## src/rtl/nanov_alu_seq.sv

```systemverilog
// nanov_alu_seq: sequencer that runs a WIDTH-bit operand pair LSB-first
// through the bit-serial ALU slice nanoV_alu, one bit per clock.
//
// Ports:
//   clk, rstn            clock, asynchronous active-low reset
//   req_valid/req_ready  request handshake (req_ready = state is IDLE)
//   req_op, req_a, req_b op code and operands, sampled on the accept edge
//   flush                synchronous abort, returns to IDLE
//   res_valid/res_ready  result handshake (res_valid = state is DONE)
//   res_d, res_err       registered result, illegal-op flag
//   busy                 state is not IDLE
//
// nanoV_alu: one-bit ALU slice.
//   op      ALU op code
//   a, b    operand bits
//   cy_in   carry/borrow in
//   d       result bit
//   cy_out  carry/borrow out
//   lts     signed less-than, meaningful on the sign bit

module nanoV_alu (
  input  logic [3:0] op,
  input  logic       a,
  input  logic       b,
  input  logic       cy_in,
  output logic       d,
  output logic       cy_out,
  output logic       lts
);

  logic       b_in;
  logic [1:0] sum;

  always_comb begin
    // SUB/SLT/SLTU add the inverted B; the +1 comes in through cy_in.
    b_in   = (op[1] | op[3]) ? ~b : b;
    sum    = {1'b0, a} + {1'b0, b_in} + {1'b0, cy_in};
    cy_out = sum[1];
    // Different signs: A is lower iff A is negative. Same signs: sign of A-B.
    lts    = (a ^ b) ? a : sum[0];
    case (op[2:0])
      3'b000:  d = sum[0];
      3'b111:  d = a & b;
      3'b110:  d = a | b;
      3'b100:  d = a ^ b;
      default: d = 1'b0;
    endcase
  end

endmodule

module nanov_alu_seq #(
  parameter int WIDTH = 32,
  parameter int CW    = 6
) (
  input  logic             clk,
  input  logic             rstn,
  input  logic             req_valid,
  output logic             req_ready,
  input  logic [3:0]       req_op,
  input  logic [WIDTH-1:0] req_a,
  input  logic [WIDTH-1:0] req_b,
  input  logic             flush,
  output logic             res_valid,
  input  logic             res_ready,
  output logic [WIDTH-1:0] res_d,
  output logic             res_err,
  output logic             busy
);

  typedef enum logic [1:0] {IDLE, RUN, DONE} state_t;

  localparam logic [3:0] OP_SLT  = 4'b0010;
  localparam logic [3:0] OP_SLTU = 4'b0011;

  state_t           state_q, state_d;
  logic [CW-1:0]    cnt_q;
  logic             carry_q;
  logic [3:0]       op_q;
  logic [WIDTH-1:0] a_q, b_q, res_q;
  logic             err_q;

  logic             slice_d, slice_cy, slice_lts;
  logic             last_bit;
  logic             req_illegal;

  nanoV_alu u_slice (
    .op     (op_q),
    .a      (a_q[0]),
    .b      (b_q[0]),
    .cy_in  (carry_q),
    .d      (slice_d),
    .cy_out (slice_cy),
    .lts    (slice_lts)
  );

  always_comb begin
    case (req_op)
      4'b0000, 4'b1000, 4'b0010, 4'b0011,
      4'b0111, 4'b0110, 4'b0100: req_illegal = 1'b0;
      default:                   req_illegal = 1'b1;
    endcase
  end

  assign last_bit = (state_q == RUN) && (cnt_q == CW'(WIDTH - 1));

  always_comb begin
    state_d = state_q;
    case (state_q)
      IDLE:    if (req_valid) state_d = RUN;
      RUN:     if (last_bit)  state_d = DONE;
      DONE:    if (res_ready) state_d = IDLE;
      default: state_d = IDLE;
    endcase
    if (flush) state_d = IDLE;
  end

  always_ff @(posedge clk or negedge rstn) begin
    if (!rstn) state_q <= IDLE;
    else       state_q <= state_d;
  end

  always_ff @(posedge clk or negedge rstn) begin
    if (!rstn) begin
      cnt_q   <= '0;
      carry_q <= 1'b0;
      op_q    <= '0;
      a_q     <= '0;
      b_q     <= '0;
      res_q   <= '0;
      err_q   <= 1'b0;
    end else if (flush) begin
      cnt_q <= '0;
    end else begin
      case (state_q)
        IDLE: begin
          if (req_valid) begin
            op_q    <= req_op;
            a_q     <= req_a;
            b_q     <= req_b;
            cnt_q   <= '0;
            carry_q <= req_op[1] | req_op[3];
            err_q   <= req_illegal;
          end
        end
        RUN: begin
          a_q     <= a_q >> 1;
          b_q     <= b_q >> 1;
          carry_q <= slice_cy;
          cnt_q   <= cnt_q + CW'(1);
          // On the sign bit the compare ops replace the (all-zero) shifted
          // result with their single answer bit.
          if (last_bit && err_q)
            res_q <= '0;
          else if (last_bit && op_q == OP_SLT)
            res_q <= {{(WIDTH-1){1'b0}}, slice_lts};
          else if (last_bit && op_q == OP_SLTU)
            res_q <= {{(WIDTH-1){1'b0}}, ~slice_cy};
          else
            res_q <= {slice_d, res_q[WIDTH-1:1]};
        end
        default: ;
      endcase
    end
  end

  assign req_ready = (state_q == IDLE);
  assign res_valid = (state_q == DONE);
  assign busy      = (state_q != IDLE);
  assign res_d     = res_q;
  assign res_err   = err_q;

endmodule

```

## config.mk

```make
export PLATFORM = asap7
export DESIGN_NAME = nanov_alu_seq
export DESIGN_NICKNAME = d
export VERILOG_FILES = /design/src/rtl/nanov_alu_seq.sv
export SDC_FILE = /design/constraint.sdc
export NUM_CORES = 1
export LEC_CHECK = 0
export ABC_AREA = 1
export BUFFER_PORTS_ARGS = -buffer_cell BUFx4_ASAP7_75t_R
export CORE_UTILIZATION = 45
export CORNER = TC
export DETAILED_ROUTE_END_ITERATION = 7
export PLACE_DENSITY = 0.67
export SYNTH_ARGS = -nofsm -noshare
export SYNTH_HDL_FRONTEND = slang
export SYNTH_SLANG_ARGS = --single-unit
```

## constraint.sdc

```tcl
# times in ps, capacitances in fF
create_clock -name clk -period 420 [get_ports clk]
set_input_delay 63 -clock clk [delete_from_list [all_inputs] [get_ports clk]]
set_output_delay 63 -clock clk [all_outputs]
set_load 5 [all_outputs]
```

==> results.py, run 1 <==
metrics = {
    "worst_setup_path": {
        "path_max_fanout": 76,
        "slowest_stage": "DFFASRHQNx1",
        "crit_path_start_kind": "flip-flop",
        "setup.worst_path.class": "reg2reg",
        "cp_cell_sequence": "NAND2x2, BUFx6f, NAND2x1, OA211x2, AOI21x1",
        "rr_startpoint": "state_q[1]$_DFFE_PN0P_",
        "crit_family": "flip-flops",
        "required_ps": 467,
        "reg2reg_depth": 5,
        "cp_num_buf_inv": 1,
        "cp_slowest_stage_delay_ps": 92,
        "r2r_end": "a_q[5]$_DFFE_PN0P_",
        "timing.reg2reg.setup_slack_ps": 85,
        "arrival_ps": 382,
        "worst_setup_path_end_kind": "flip-flop",
    },
    "placed_design": {
        "dp_cells": 857,
        "place_congestion": 0.541,
        "hpwl_mm": 1.10,
        "portBuffers": 108,
    },
    "clock_tree": {
        "cts_tree": "done",
        "clkSinkCount": 110,
        "cts_resized": 0,
        "clk_latency_ps": 68,
        "htreeDepth": 3,
        "cts_root_buf": "BUFx4",
        "clk_pin_slew_worst_paths_ps": 32,
        "clock_path_buffers": 2,
        "cts_setup_buffers": 0,
        "cts-hold-fix-buffers": 0,
        "cts_made_buffers": 9,
    },
    "synth": {
        "ys_warn_count": 1,
        "netlist.area_leader.share": 0.480,
        "synthesis.area_um2": 86.8,
        "ys_ff_latch": 110,
        "yosys_most_used_dff": "DFFASRHQNx1",
        "synth_area_leader_cell": "DFFASRHQNx1",
        "ys_types": 27,
        "syn_avg_cell_area_um2": 0.151,
        "synthTopCellsByCount": "DFFASRHQNx1 (110), NAND2x1 (100), AOI21x1 (64)",
        "ys_seq_area_frac": 0.480,
        "yosys-top-cells-area": "DFFASRHQNx1 (48%), NAND2x1 (10%), AOI21x1 (8.6%)",
        "async_flop_share": 1.00,
        "synthCells": 573,
        "post-synth-top-count-cell": "DFFASRHQNx1",
    },
    "timing": {
        "fin_crit_ps": 335,
        "setup_viol": 0,
        "report.final.slew_viol_count": 0,
        "clock_skew_ps": 5.18,
        "tightest_slew_ps": 188,
        "relSlewSlack": 0.413,
        "setup_tns_ps": 0,
        "rsz0062_at_grt": "no",
        "finalHoldViolCount": 0,
        "fin_crit_sh": 0.797,
        "fmax_mhz": 2990,
    },
    "global_routing": {
        "grt_max_degree": 77,
        "grt_use_total": 0.0782,
        "grt-ovfl-total": 0,
        "grt_pass1_wl_mm": 2.60,
        "first_global_vias": 5656,
    },
    "pwr": {
        "powerDensity_nw_per_um2": 9440,
        "peakVddDrop_v": 0.00303,
        "leakage_uw": 0.0697,
    },
    "flow_run": {
        "max-cap-violations": 0,
    },
    "finish": {
        "final_nets": 840,
        "area_delta_synth_final_pct": 19.3,
        "diodes": 0,
        "final-instance-count-excl-fill": 873,
        "layout-drive-gt1-share": 0.284,
    },
    "floorplan": {
        "start_util": 0.456,
        "dieArea_um2": 252,
        "rows": 51,
        "fp.coreArea_um2": 190,
        "io_pins": 109,
        "die_h_um": 15.9,
        "die_x_um": 15.9,
    },
    "status": {
        "status": "finished, final reports clean",
    },
    "route": {
        "vias": 5745,
        "firstDrtPassIters": 4,
        "ant_nets": 0,
        "routed_via_density": 6.58,
        "drt_drc_violations_left": 0,
        "routed_wl_mm": 1.52,
        "drt_iter0_drc": 145,
        "wl_per_cell_um": 1.74,
    },
    "min_path": {
        "hold_class": "in2async",
    },
}
## cells by family (layout without fill, tap and decap cells)
kind of cell,Yosys count,in the layout,share of synthesized area
fa+ha+maj,1,1,0.00235
flops,110,110,0.480
simple gates,168,168,0.178
other cells,1,110,0.000504
buf+inv,101,190,0.0883
xor+xnor,1,1,0.00185
compound gates,191,191,0.249
## power breakdown
| group | internal [uW] | switching, uW |
|---|---|---|
| Sequential | 374 | 54.4 |
| Clock | 62.1 | 108 |
| Combinational | 162 | 217 |
| Total | 598 | 379 |
## cells in the final DEF (no fill, tap or decap)
master        synthesis  layout
OAI21x1              38      38
NAND3x2               1       1
FAx1                  1       1
NOR2x1               18      18
NAND3x1               1       1
AO21x1               20      20
OA21x2                6       6
AND2x2                6       6
BUFx8                 0       2
INVx1                53      52
INVx6                 0       1
XOR2x2                1       1
NAND2x2               1       1
INVx3                 0       2
AOI21x1              64      64
CKINVDCx5p33          0       1
BUFx6f                6       6
NOR2x2                3       3
AO22x1                1       1
BUFx4                 0     117
OA211x2              62      62
AND3x1                5       5
INVx2                 4       4
BUFx3                18       3
INVx4                 0       1
TIEHIx1               1     110
NOR3x2                1       1
OR3x1                32      32
DFFASRHQNx1         110     110
INVx5                 0       1
NAND2x1             100     100
## state kept, by name, summed over array words and instances (netlist names)
register,cells
op_q,4
cnt_q,6
res_d,32
carry_q,1
a_q,32
state_q,2
b_q,32
res_err,1
## metrics by stage
step | utilization | area [um2] | power [uW] | worst slack [ps] | hold slack [ps]
finish | 0.544 | 104 | 978 | 85.2 | 8.62
global route | 0.544 | 104 | 1020 | 84.5 | 8.52
CTS | 0.544 | 104 | 985 | 111 | 12.4
detailed placement | 0.534 | 102 | 820 | 114 | 57.1
global placement | 0.534 | 102 | 814 | 118 | 56.3
floorplan | - | 91.6 | 712 | 152 | 41.8
## routing by layer
metal | GRT usage | wire [um] | part of all wire
M2 | 0.177 | 577 | 0.38
M3 | 0.153 | 726 | 0.48
M4 | 0.0318 | 155 | 0.10
M5 | 0.0234 | 61 | 0.040
M6 | 0 | 0 | 0
M7 | 0 | 0 | 0
## final cells by class
cell class / instances / area, um2
repair buffers: 117 / 12.2
clock inverters: 5 / 0.700
fillers: 998 / 86.8
inverters: 57 / 2.58
well taps: 102 / 2.97
clock buffers: 11 / 1.27
flip-flops and latches: 110 / 41.7
tie cells: 110 / 4.81
multi-input cells: 361 / 37.4
## worst max-delay path by stage
stage	slack (ps)	to	startpoint	cells after the start
after floorplan	152	res_d[31]$_DFFE_PN0P_	b_q[0]$_DFFE_PN0P_	6
after global placement	118	a_q[3]$_DFFE_PN0P_	state_q[1]$_DFFE_PN0P_	5
after detailed placement	114	a_q[5]$_DFFE_PN0P_	state_q[1]$_DFFE_PN0P_	5
after CTS	111	a_q[5]$_DFFE_PN0P_	state_q[1]$_DFFE_PN0P_	5
after global routing	85	a_q[3]$_DFFE_PN0P_	state_q[1]$_DFFE_PN0P_	5
final	85	a_q[5]$_DFFE_PN0P_	state_q[1]$_DFFE_PN0P_	5
Note: power is estimated with default switching activity, not from simulation.
==> run 2: changes to the inputs <==
--- a/config.mk
+++ b/config.mk
@@ -10,7 +10,7 @@
 export CORE_UTILIZATION = 45
 export CORNER = TC
 export DETAILED_ROUTE_END_ITERATION = 7
-export PLACE_DENSITY = 0.67
+export PLACE_DENSITY = 0.7
 export SYNTH_ARGS = -nofsm -noshare
 export SYNTH_HDL_FRONTEND = slang
 export SYNTH_SLANG_ARGS = --single-unit
==> constraint.sdc (replaced) <==
# times in ps, capacitances in fF
create_clock -name clk -period 305 [get_ports clk]
set_input_delay 45.75 -clock clk [delete_from_list [all_inputs] [get_ports clk]]
set_output_delay 45.75 -clock clk [all_outputs]
set_load 5 [all_outputs]
==> run 2 against run 1 <==
Global-route usage about the same. Hold slack worse by 4.0 ps. Worst setup slack worse by 73 ps. Utilization up 1.1 points. Combinational power up 42%. Clock skew up 0.40 ps. Critical path type unchanged. Highest routed layer unchanged.
==> results.py, run 2 (synthesized netlist as in run 1, its figures left out) <==
metrics = {
    "status": {
        "status": "finished, final reports clean",
    },
    "pwr": {
        "leakage_uw": 0.0735,
        "powerDensity_nw_per_um2": 12700,
        "peakVddDrop_v": 0.00408,
    },
    "worst_setup_path": {
        "crit_path_start_kind": "flip-flop",
        "slowest_stage": "DFFASRHQNx1",
        "setup.worst_path.class": "reg2reg",
        "arrival_ps": 342,
        "cp_slowest_stage_delay_ps": 92,
        "path_max_fanout": 78,
        "required_ps": 354,
        "worst_setup_path_end_kind": "flip-flop",
        "cp_cell_sequence": "NAND2x2, BUFx24, NAND2x1, OA211x2, AOI21x1",
    },
    "route": {
        "drt_iter0_drc": 192,
        "dr_wl_m4_um": 152,
        "routed_wl_mm": 1.56,
        "firstDrtPassIters": 4,
        "dr_wl_m3_um": 778,
        "vias": 5861,
        "routed_via_density": 6.56,
        "wl_m2_um": 587,
        "wl_per_cell_um": 1.75,
        "drt_drc_violations_left": 0,
        "ant_nets": 0,
    },
    "timing": {
        "tightest_slew_ps": 179,
        "fmax_mhz": 3420,
        "fin_crit_ps": 292,
        "relSlewSlack": 0.440,
        "clock_skew_ps": 5.58,
        "finalHoldViolCount": 0,
        "fin_crit_sh": 0.959,
        "setup_tns_ps": 0,
        "setup_viol": 0,
        "rsz0062_at_grt": "no",
        "hold-worst-slack_ps": 4.58,
        "report.final.slew_viol_count": 0,
    },
    "placed_design": {
        "place_congestion": 0.530,
        "hpwl_mm": 1.16,
        "portBuffers": 108,
    },
    "finish": {
        "final_cell_mix": "BUFx4 (117), DFFASRHQNx1 (110), TIEHIx1 (110)",
        "fillers": 1004,
        "diodes": 0,
        "final_nets": 860,
        "final_common_cell": "BUFx4",
        "area_delta_synth_final_pct": 21.8,
        "layout-drive-gt1-share": 0.302,
    },
    "clock_tree": {
        "htreeDepth": 3,
        "cts_root_buf": "BUFx4",
        "clk_pin_slew_worst_paths_ps": 32,
        "clock_path_buffers": 2,
        "cts_tree": "done",
        "clk_latency_ps": 69,
        "cts_made_buffers": 9,
        "clkSinkCount": 110,
    },
    "floorplan": {
        "die_h_um": 15.9,
        "start_util": 0.456,
        "io_pins": 109,
        "dieArea_um2": 252,
        "rows": 51,
        "die_x_um": 15.9,
        "fp.coreArea_um2": 190,
    },
    "global_routing": {
        "grt_pass1_wl_mm": 2.59,
        "first_global_vias": 5497,
        "grt_max_degree": 79,
        "grt-ovfl-total": 0,
        "grt_use_total": 0.0783,
    },
    "min_path": {
        "hold_class": "in2async",
    },
    "flow_run": {
        "max-cap-violations": 0,
    },
}
## run 2: changes by cell type in the layout (fill, tap and decap cells not counted), moves of 2 or more
cell	delta
BUFx8	-2
BUFx3	+11
BUFx2	+5
BUFx6f	+3
## run 2: worst max-delay path, delay by kind of cell, from the launching register on
family                 cells  cell delay, ps
flip-flops                 1              92
buffers and inverters      1              41
AO/OA/AOI/OAI              2              55
AND/OR/NAND/NOR            2              57
## run 2: area by class of cell
type | count | area [um2] | area share
tap | 102 | 2.97 | 0.0281
timing repair buffer | 137 | 14.5 | 0.137
inverter | 57 | 2.58 | 0.0244
clock inverter | 6 | 0.758 | 0.00717
sequential | 110 | 41.7 | 0.394
tie | 110 | 4.81 | 0.0455
multi-input combinational | 361 | 37.4 | 0.354
clock buffer | 10 | 0.991 | 0.00938
## run 2: timing repair
item / in CTS / in global routing
resized for setup: 0 / 0
setup buffers: 0 / 4
hold buffers: 1 / 3
endpoints found under the setup margin: 0 / 33
hold endpoints to repair: 5 / 3
## run 2: final timing paths
kind,startpoint,endpoint,slack (ps),cells past startpoint
max,state_q[1]$_DFFE_PN0P_,a_q[22]$_DFFE_PN0P_,13,5
max in group asynchronous,rstn,a_q[2]$_DFFE_PN0P_,194,3
max reg2reg,state_q[1]$_DFFE_PN0P_,a_q[22]$_DFFE_PN0P_,13,5
min reg2reg,a_q[14]$_DFFE_PN0P_,a_q[14]$_DFFE_PN0P_,55,1
min in group clk,req_op[1],op_q[1]$_DFFE_PN0P_,6,2
min,rstn,res_d[26]$_DFFE_PN0P_,5,2
## run 2: metrics by stage
stage / std cells / cell area, um2 / utilization / setup WS [ps] / total power, uW
5_1_grt: 893 / 106 / 0.555 / 5.47 / 1390
3_5_place_dp: 869 / 103 / 0.542 / 15.9 / 1140
2_1_floorplan: 682 / 91.6 / - / 36.9 / 980
6_report: 893 / 106 / 0.555 / 12.6 / 1340
3_3_place_gp: 869 / 103 / 0.542 / 17.8 / 1130
4_1_cts: 886 / 105 / 0.552 / 12.4 / 1350
## run 2: power breakdown
group          switching [uW]  leakage (uW)  internal (uW)
Combinational             304        0.0524            232
Sequential               73.1        0.0193            515
Clock                     146       0.00180           67.7
## run 2: metal layers
layer,share of wire,GRT usage,vias up
M7,0,0,-
M6,0,0,0
M5,0.028,0.0151,0
M4,0.097,0.0341,55
M3,0.50,0.157,309
M2,0.38,0.178,3271
M1,-,-,2226
==> run 3: changes to the inputs <==
--- a/config.mk
+++ b/config.mk
@@ -7,10 +7,13 @@
 export LEC_CHECK = 0
 export ABC_AREA = 1
 export BUFFER_PORTS_ARGS = -buffer_cell BUFx4_ASAP7_75t_R
-export CORE_UTILIZATION = 45
+export CAP_MARGIN = 20
+export CELL_PAD_IN_SITES_DETAIL_PLACEMENT = 0
+export CELL_PAD_IN_SITES_GLOBAL_PLACEMENT = 2
+export CORE_UTILIZATION = 35
 export CORNER = TC
 export DETAILED_ROUTE_END_ITERATION = 7
-export PLACE_DENSITY = 0.7
+export PLACE_DENSITY_LB_ADDON = 0.1
 export SYNTH_ARGS = -nofsm -noshare
 export SYNTH_HDL_FRONTEND = slang
 export SYNTH_SLANG_ARGS = --single-unit
==> run 3 against run 2 <==
Hold slack about the same. Count of clock-buffer cells in the layout increased by 3. First-iteration DRC count decreased by 20%. Combinational power about the same. Utilization decreased by 12 points. Global-route usage decreased by 1.3 points. Critical path type is now reg2out. Largest power group unchanged. Highest routed layer unchanged.
==> results.py, run 3 (synthesized netlist as in run 1, its figures left out) <==
metrics = {
    "status": {
        "status": "finished, final reports clean",
    },
    "route": {
        "drt_drc_violations_left": 0,
        "drt_iter0_drc": 154,
        "vias": 5905,
        "routed_wl_mm": 1.67,
        "ant_nets": 0,
        "routed_via_density": 6.52,
        "wl_per_cell_um": 1.84,
        "firstDrtPassIters": 2,
    },
    "global_routing": {
        "grt_pass1_wl_mm": 2.75,
        "grt-ovfl-total": 0,
        "grt_max_degree": 77,
        "first_global_vias": 5626,
        "grt_use_total": 0.0653,
    },
    "finish": {
        "final-instance-count-excl-fill": 905,
        "final_common_cell": "BUFx4",
        "diodes": 0,
        "fin_util": 0.431,
        "fillers": 1268,
        "final_nets": 859,
        "layout-drive-gt1-share": 0.300,
        "final_cell_mix": "BUFx4 (117), DFFASRHQNx1 (110), TIEHIx1 (110)",
        "area_delta_synth_final_pct": 22.3,
    },
    "clock_tree": {
        "cts_resized": 0,
        "cts_root_buf": "BUFx4",
        "clock_path_buffers": 2,
        "htreeDepth": 3,
        "clkSinkCount": 110,
        "clk_latency_ps": 68,
        "cts_made_buffers": 9,
        "cts_tree": "done",
        "clk_pin_slew_worst_paths_ps": 30,
    },
    "floorplan": {
        "rows": 58,
        "fp.coreArea_um2": 246,
        "dieArea_um2": 315,
        "die_h_um": 17.7,
        "die_x_um": 17.7,
        "io_pins": 109,
        "start_util": 0.353,
    },
    "timing": {
        "clock_skew_ps": 5.44,
        "fmax_mhz": 3410,
        "tightest_slew_ps": 136,
        "relSlewSlack": 0.576,
        "hold-worst-slack_ps": 4.63,
        "fin_crit_ps": 293,
        "finalHoldViolCount": 0,
        "setup_tns_ps": 0,
        "report.final.slew_viol_count": 0,
        "setup_viol": 0,
        "fin_crit_sh": 0.962,
    },
    "flow_run": {
        "max-cap-violations": 0,
    },
    "worst_setup_path": {
        "r2r_end": "a_q[2]$_DFFE_PN0P_",
        "reg2reg_depth": 5,
        "crit_path_start_kind": "flip-flop",
        "worst_setup_path_end_kind": "primary output",
        "timing.reg2reg.setup_slack_ps": 14,
        "required_ps": 259,
        "rr_startpoint": "state_q[1]$_DFFE_PN0P_",
        "path_max_fanout": 4,
        "setup.worst_path.class": "reg2out",
        "arrival_ps": 248,
    },
    "pwr": {
        "peakVddDrop_v": 0.00419,
        "leakage_uw": 0.0738,
        "powerDensity_nw_per_um2": 12700,
    },
    "placed_design": {
        "place_congestion": 0.500,
        "portBuffers": 108,
        "hpwl_mm": 1.21,
        "dp_cells": 886,
    },
    "min_path": {
        "hold_class": "in2reg",
        "worst_hold_startpoint": "req_op[0]",
        "whs_path_depth": 2,
        "min_to": "op_q[0]$_DFFE_PN0P_",
    },
}
[run 3: cell types whose count changed in the layout (fill, tap and decap cells not counted), sizes merged]
cell / before / now
INV: 62 / 58
BUF: 147 / 149
[run 3: repair_timing]
| item | in CTS | in global routing |
|---|---|---|
| setup endpoints to repair | 0 | 13 |
| endpoints found under the hold margin | 24 | 1 |
| setup buffers | 0 | 2 |
| hold buffers | 1 | 1 |
[run 3: worst max-delay path by stage]
| stage | from | end | slack (ps) | cells after the start |
|---|---|---|---|---|
| 2_1_floorplan | b_q[0]$_DFFE_PN0P_ | res_d[31]$_DFFE_PN0P_ | 37 | 6 |
| 3_3_place_gp | state_q[0]$_DFFE_PN0P_ | a_q[22]$_DFFE_PN0P_ | 23 | 6 |
| 3_5_place_dp | state_q[0]$_DFFE_PN0P_ | b_q[18]$_DFFE_PN0P_ | 20 | 6 |
| 4_1_cts | state_q[1]$_DFFE_PN0P_ | busy | 3 | 4 |
| 5_1_grt | state_q[1]$_DFFE_PN0P_ | busy | -0.4 | 4 |
| 6_report | state_q[1]$_DFFE_PN0P_ | busy | 12 | 4 |
[run 3: through the flow]
stage                     setup WS (ps)  power (uW)  area [um2]
after global routing             -0.437        1400         106
after floorplan                    36.9         980        91.6
after CTS                          3.11        1360         106
after global placement             22.6        1140         104
final                              11.5        1350         106
after detailed placement           19.7        1140         104
[run 3: routing by layer]
| metal | routed length (um) | vias to the layer above | part of all wire | track usage |
|---|---|---|---|---|
| M1 | - | 2223 | - | - |
| M2 | 693 | 3358 | 0.42 | 0.154 |
| M3 | 801 | 266 | 0.48 | 0.126 |
| M4 | 122 | 58 | 0.073 | 0.0207 |
| M5 | 51 | 0 | 0.031 | 0.0199 |
| M6 | 0 | 0 | 0 | 0 |
| M7 | 0 | - | 0 | 0 |
[run 3: final cells by class]
| class | count | area, um2 | area share |
|---|---|---|---|
| Clock buffer | 13 | 1.41 | 0.0133 |
| Multi-Input combinational cell | 361 | 37.4 | 0.352 |
| Clock inverter | 2 | 0.394 | 0.00371 |
| Sequential cell | 110 | 41.7 | 0.393 |
| Tie cell | 110 | 4.81 | 0.0453 |
| Tap cell | 116 | 3.38 | 0.0319 |
| Inverter | 57 | 2.58 | 0.0243 |
| Timing Repair Buffer | 136 | 14.5 | 0.137 |
[run 3: where the power goes]
group          switching [uW]  internal (uW)  leakage [uW]  total [uW]
logic                     303            232        0.0526         535
clock network             138           85.8       0.00191         224
registers                72.8            515        0.0193         588
[run 3: worst max-delay path: stages, from the launching register on]
cell and delay [ps]:
DFFASRHQNx1 83, BUFx3 32, AND2x2 23, INVx1 12
BUFx4 30
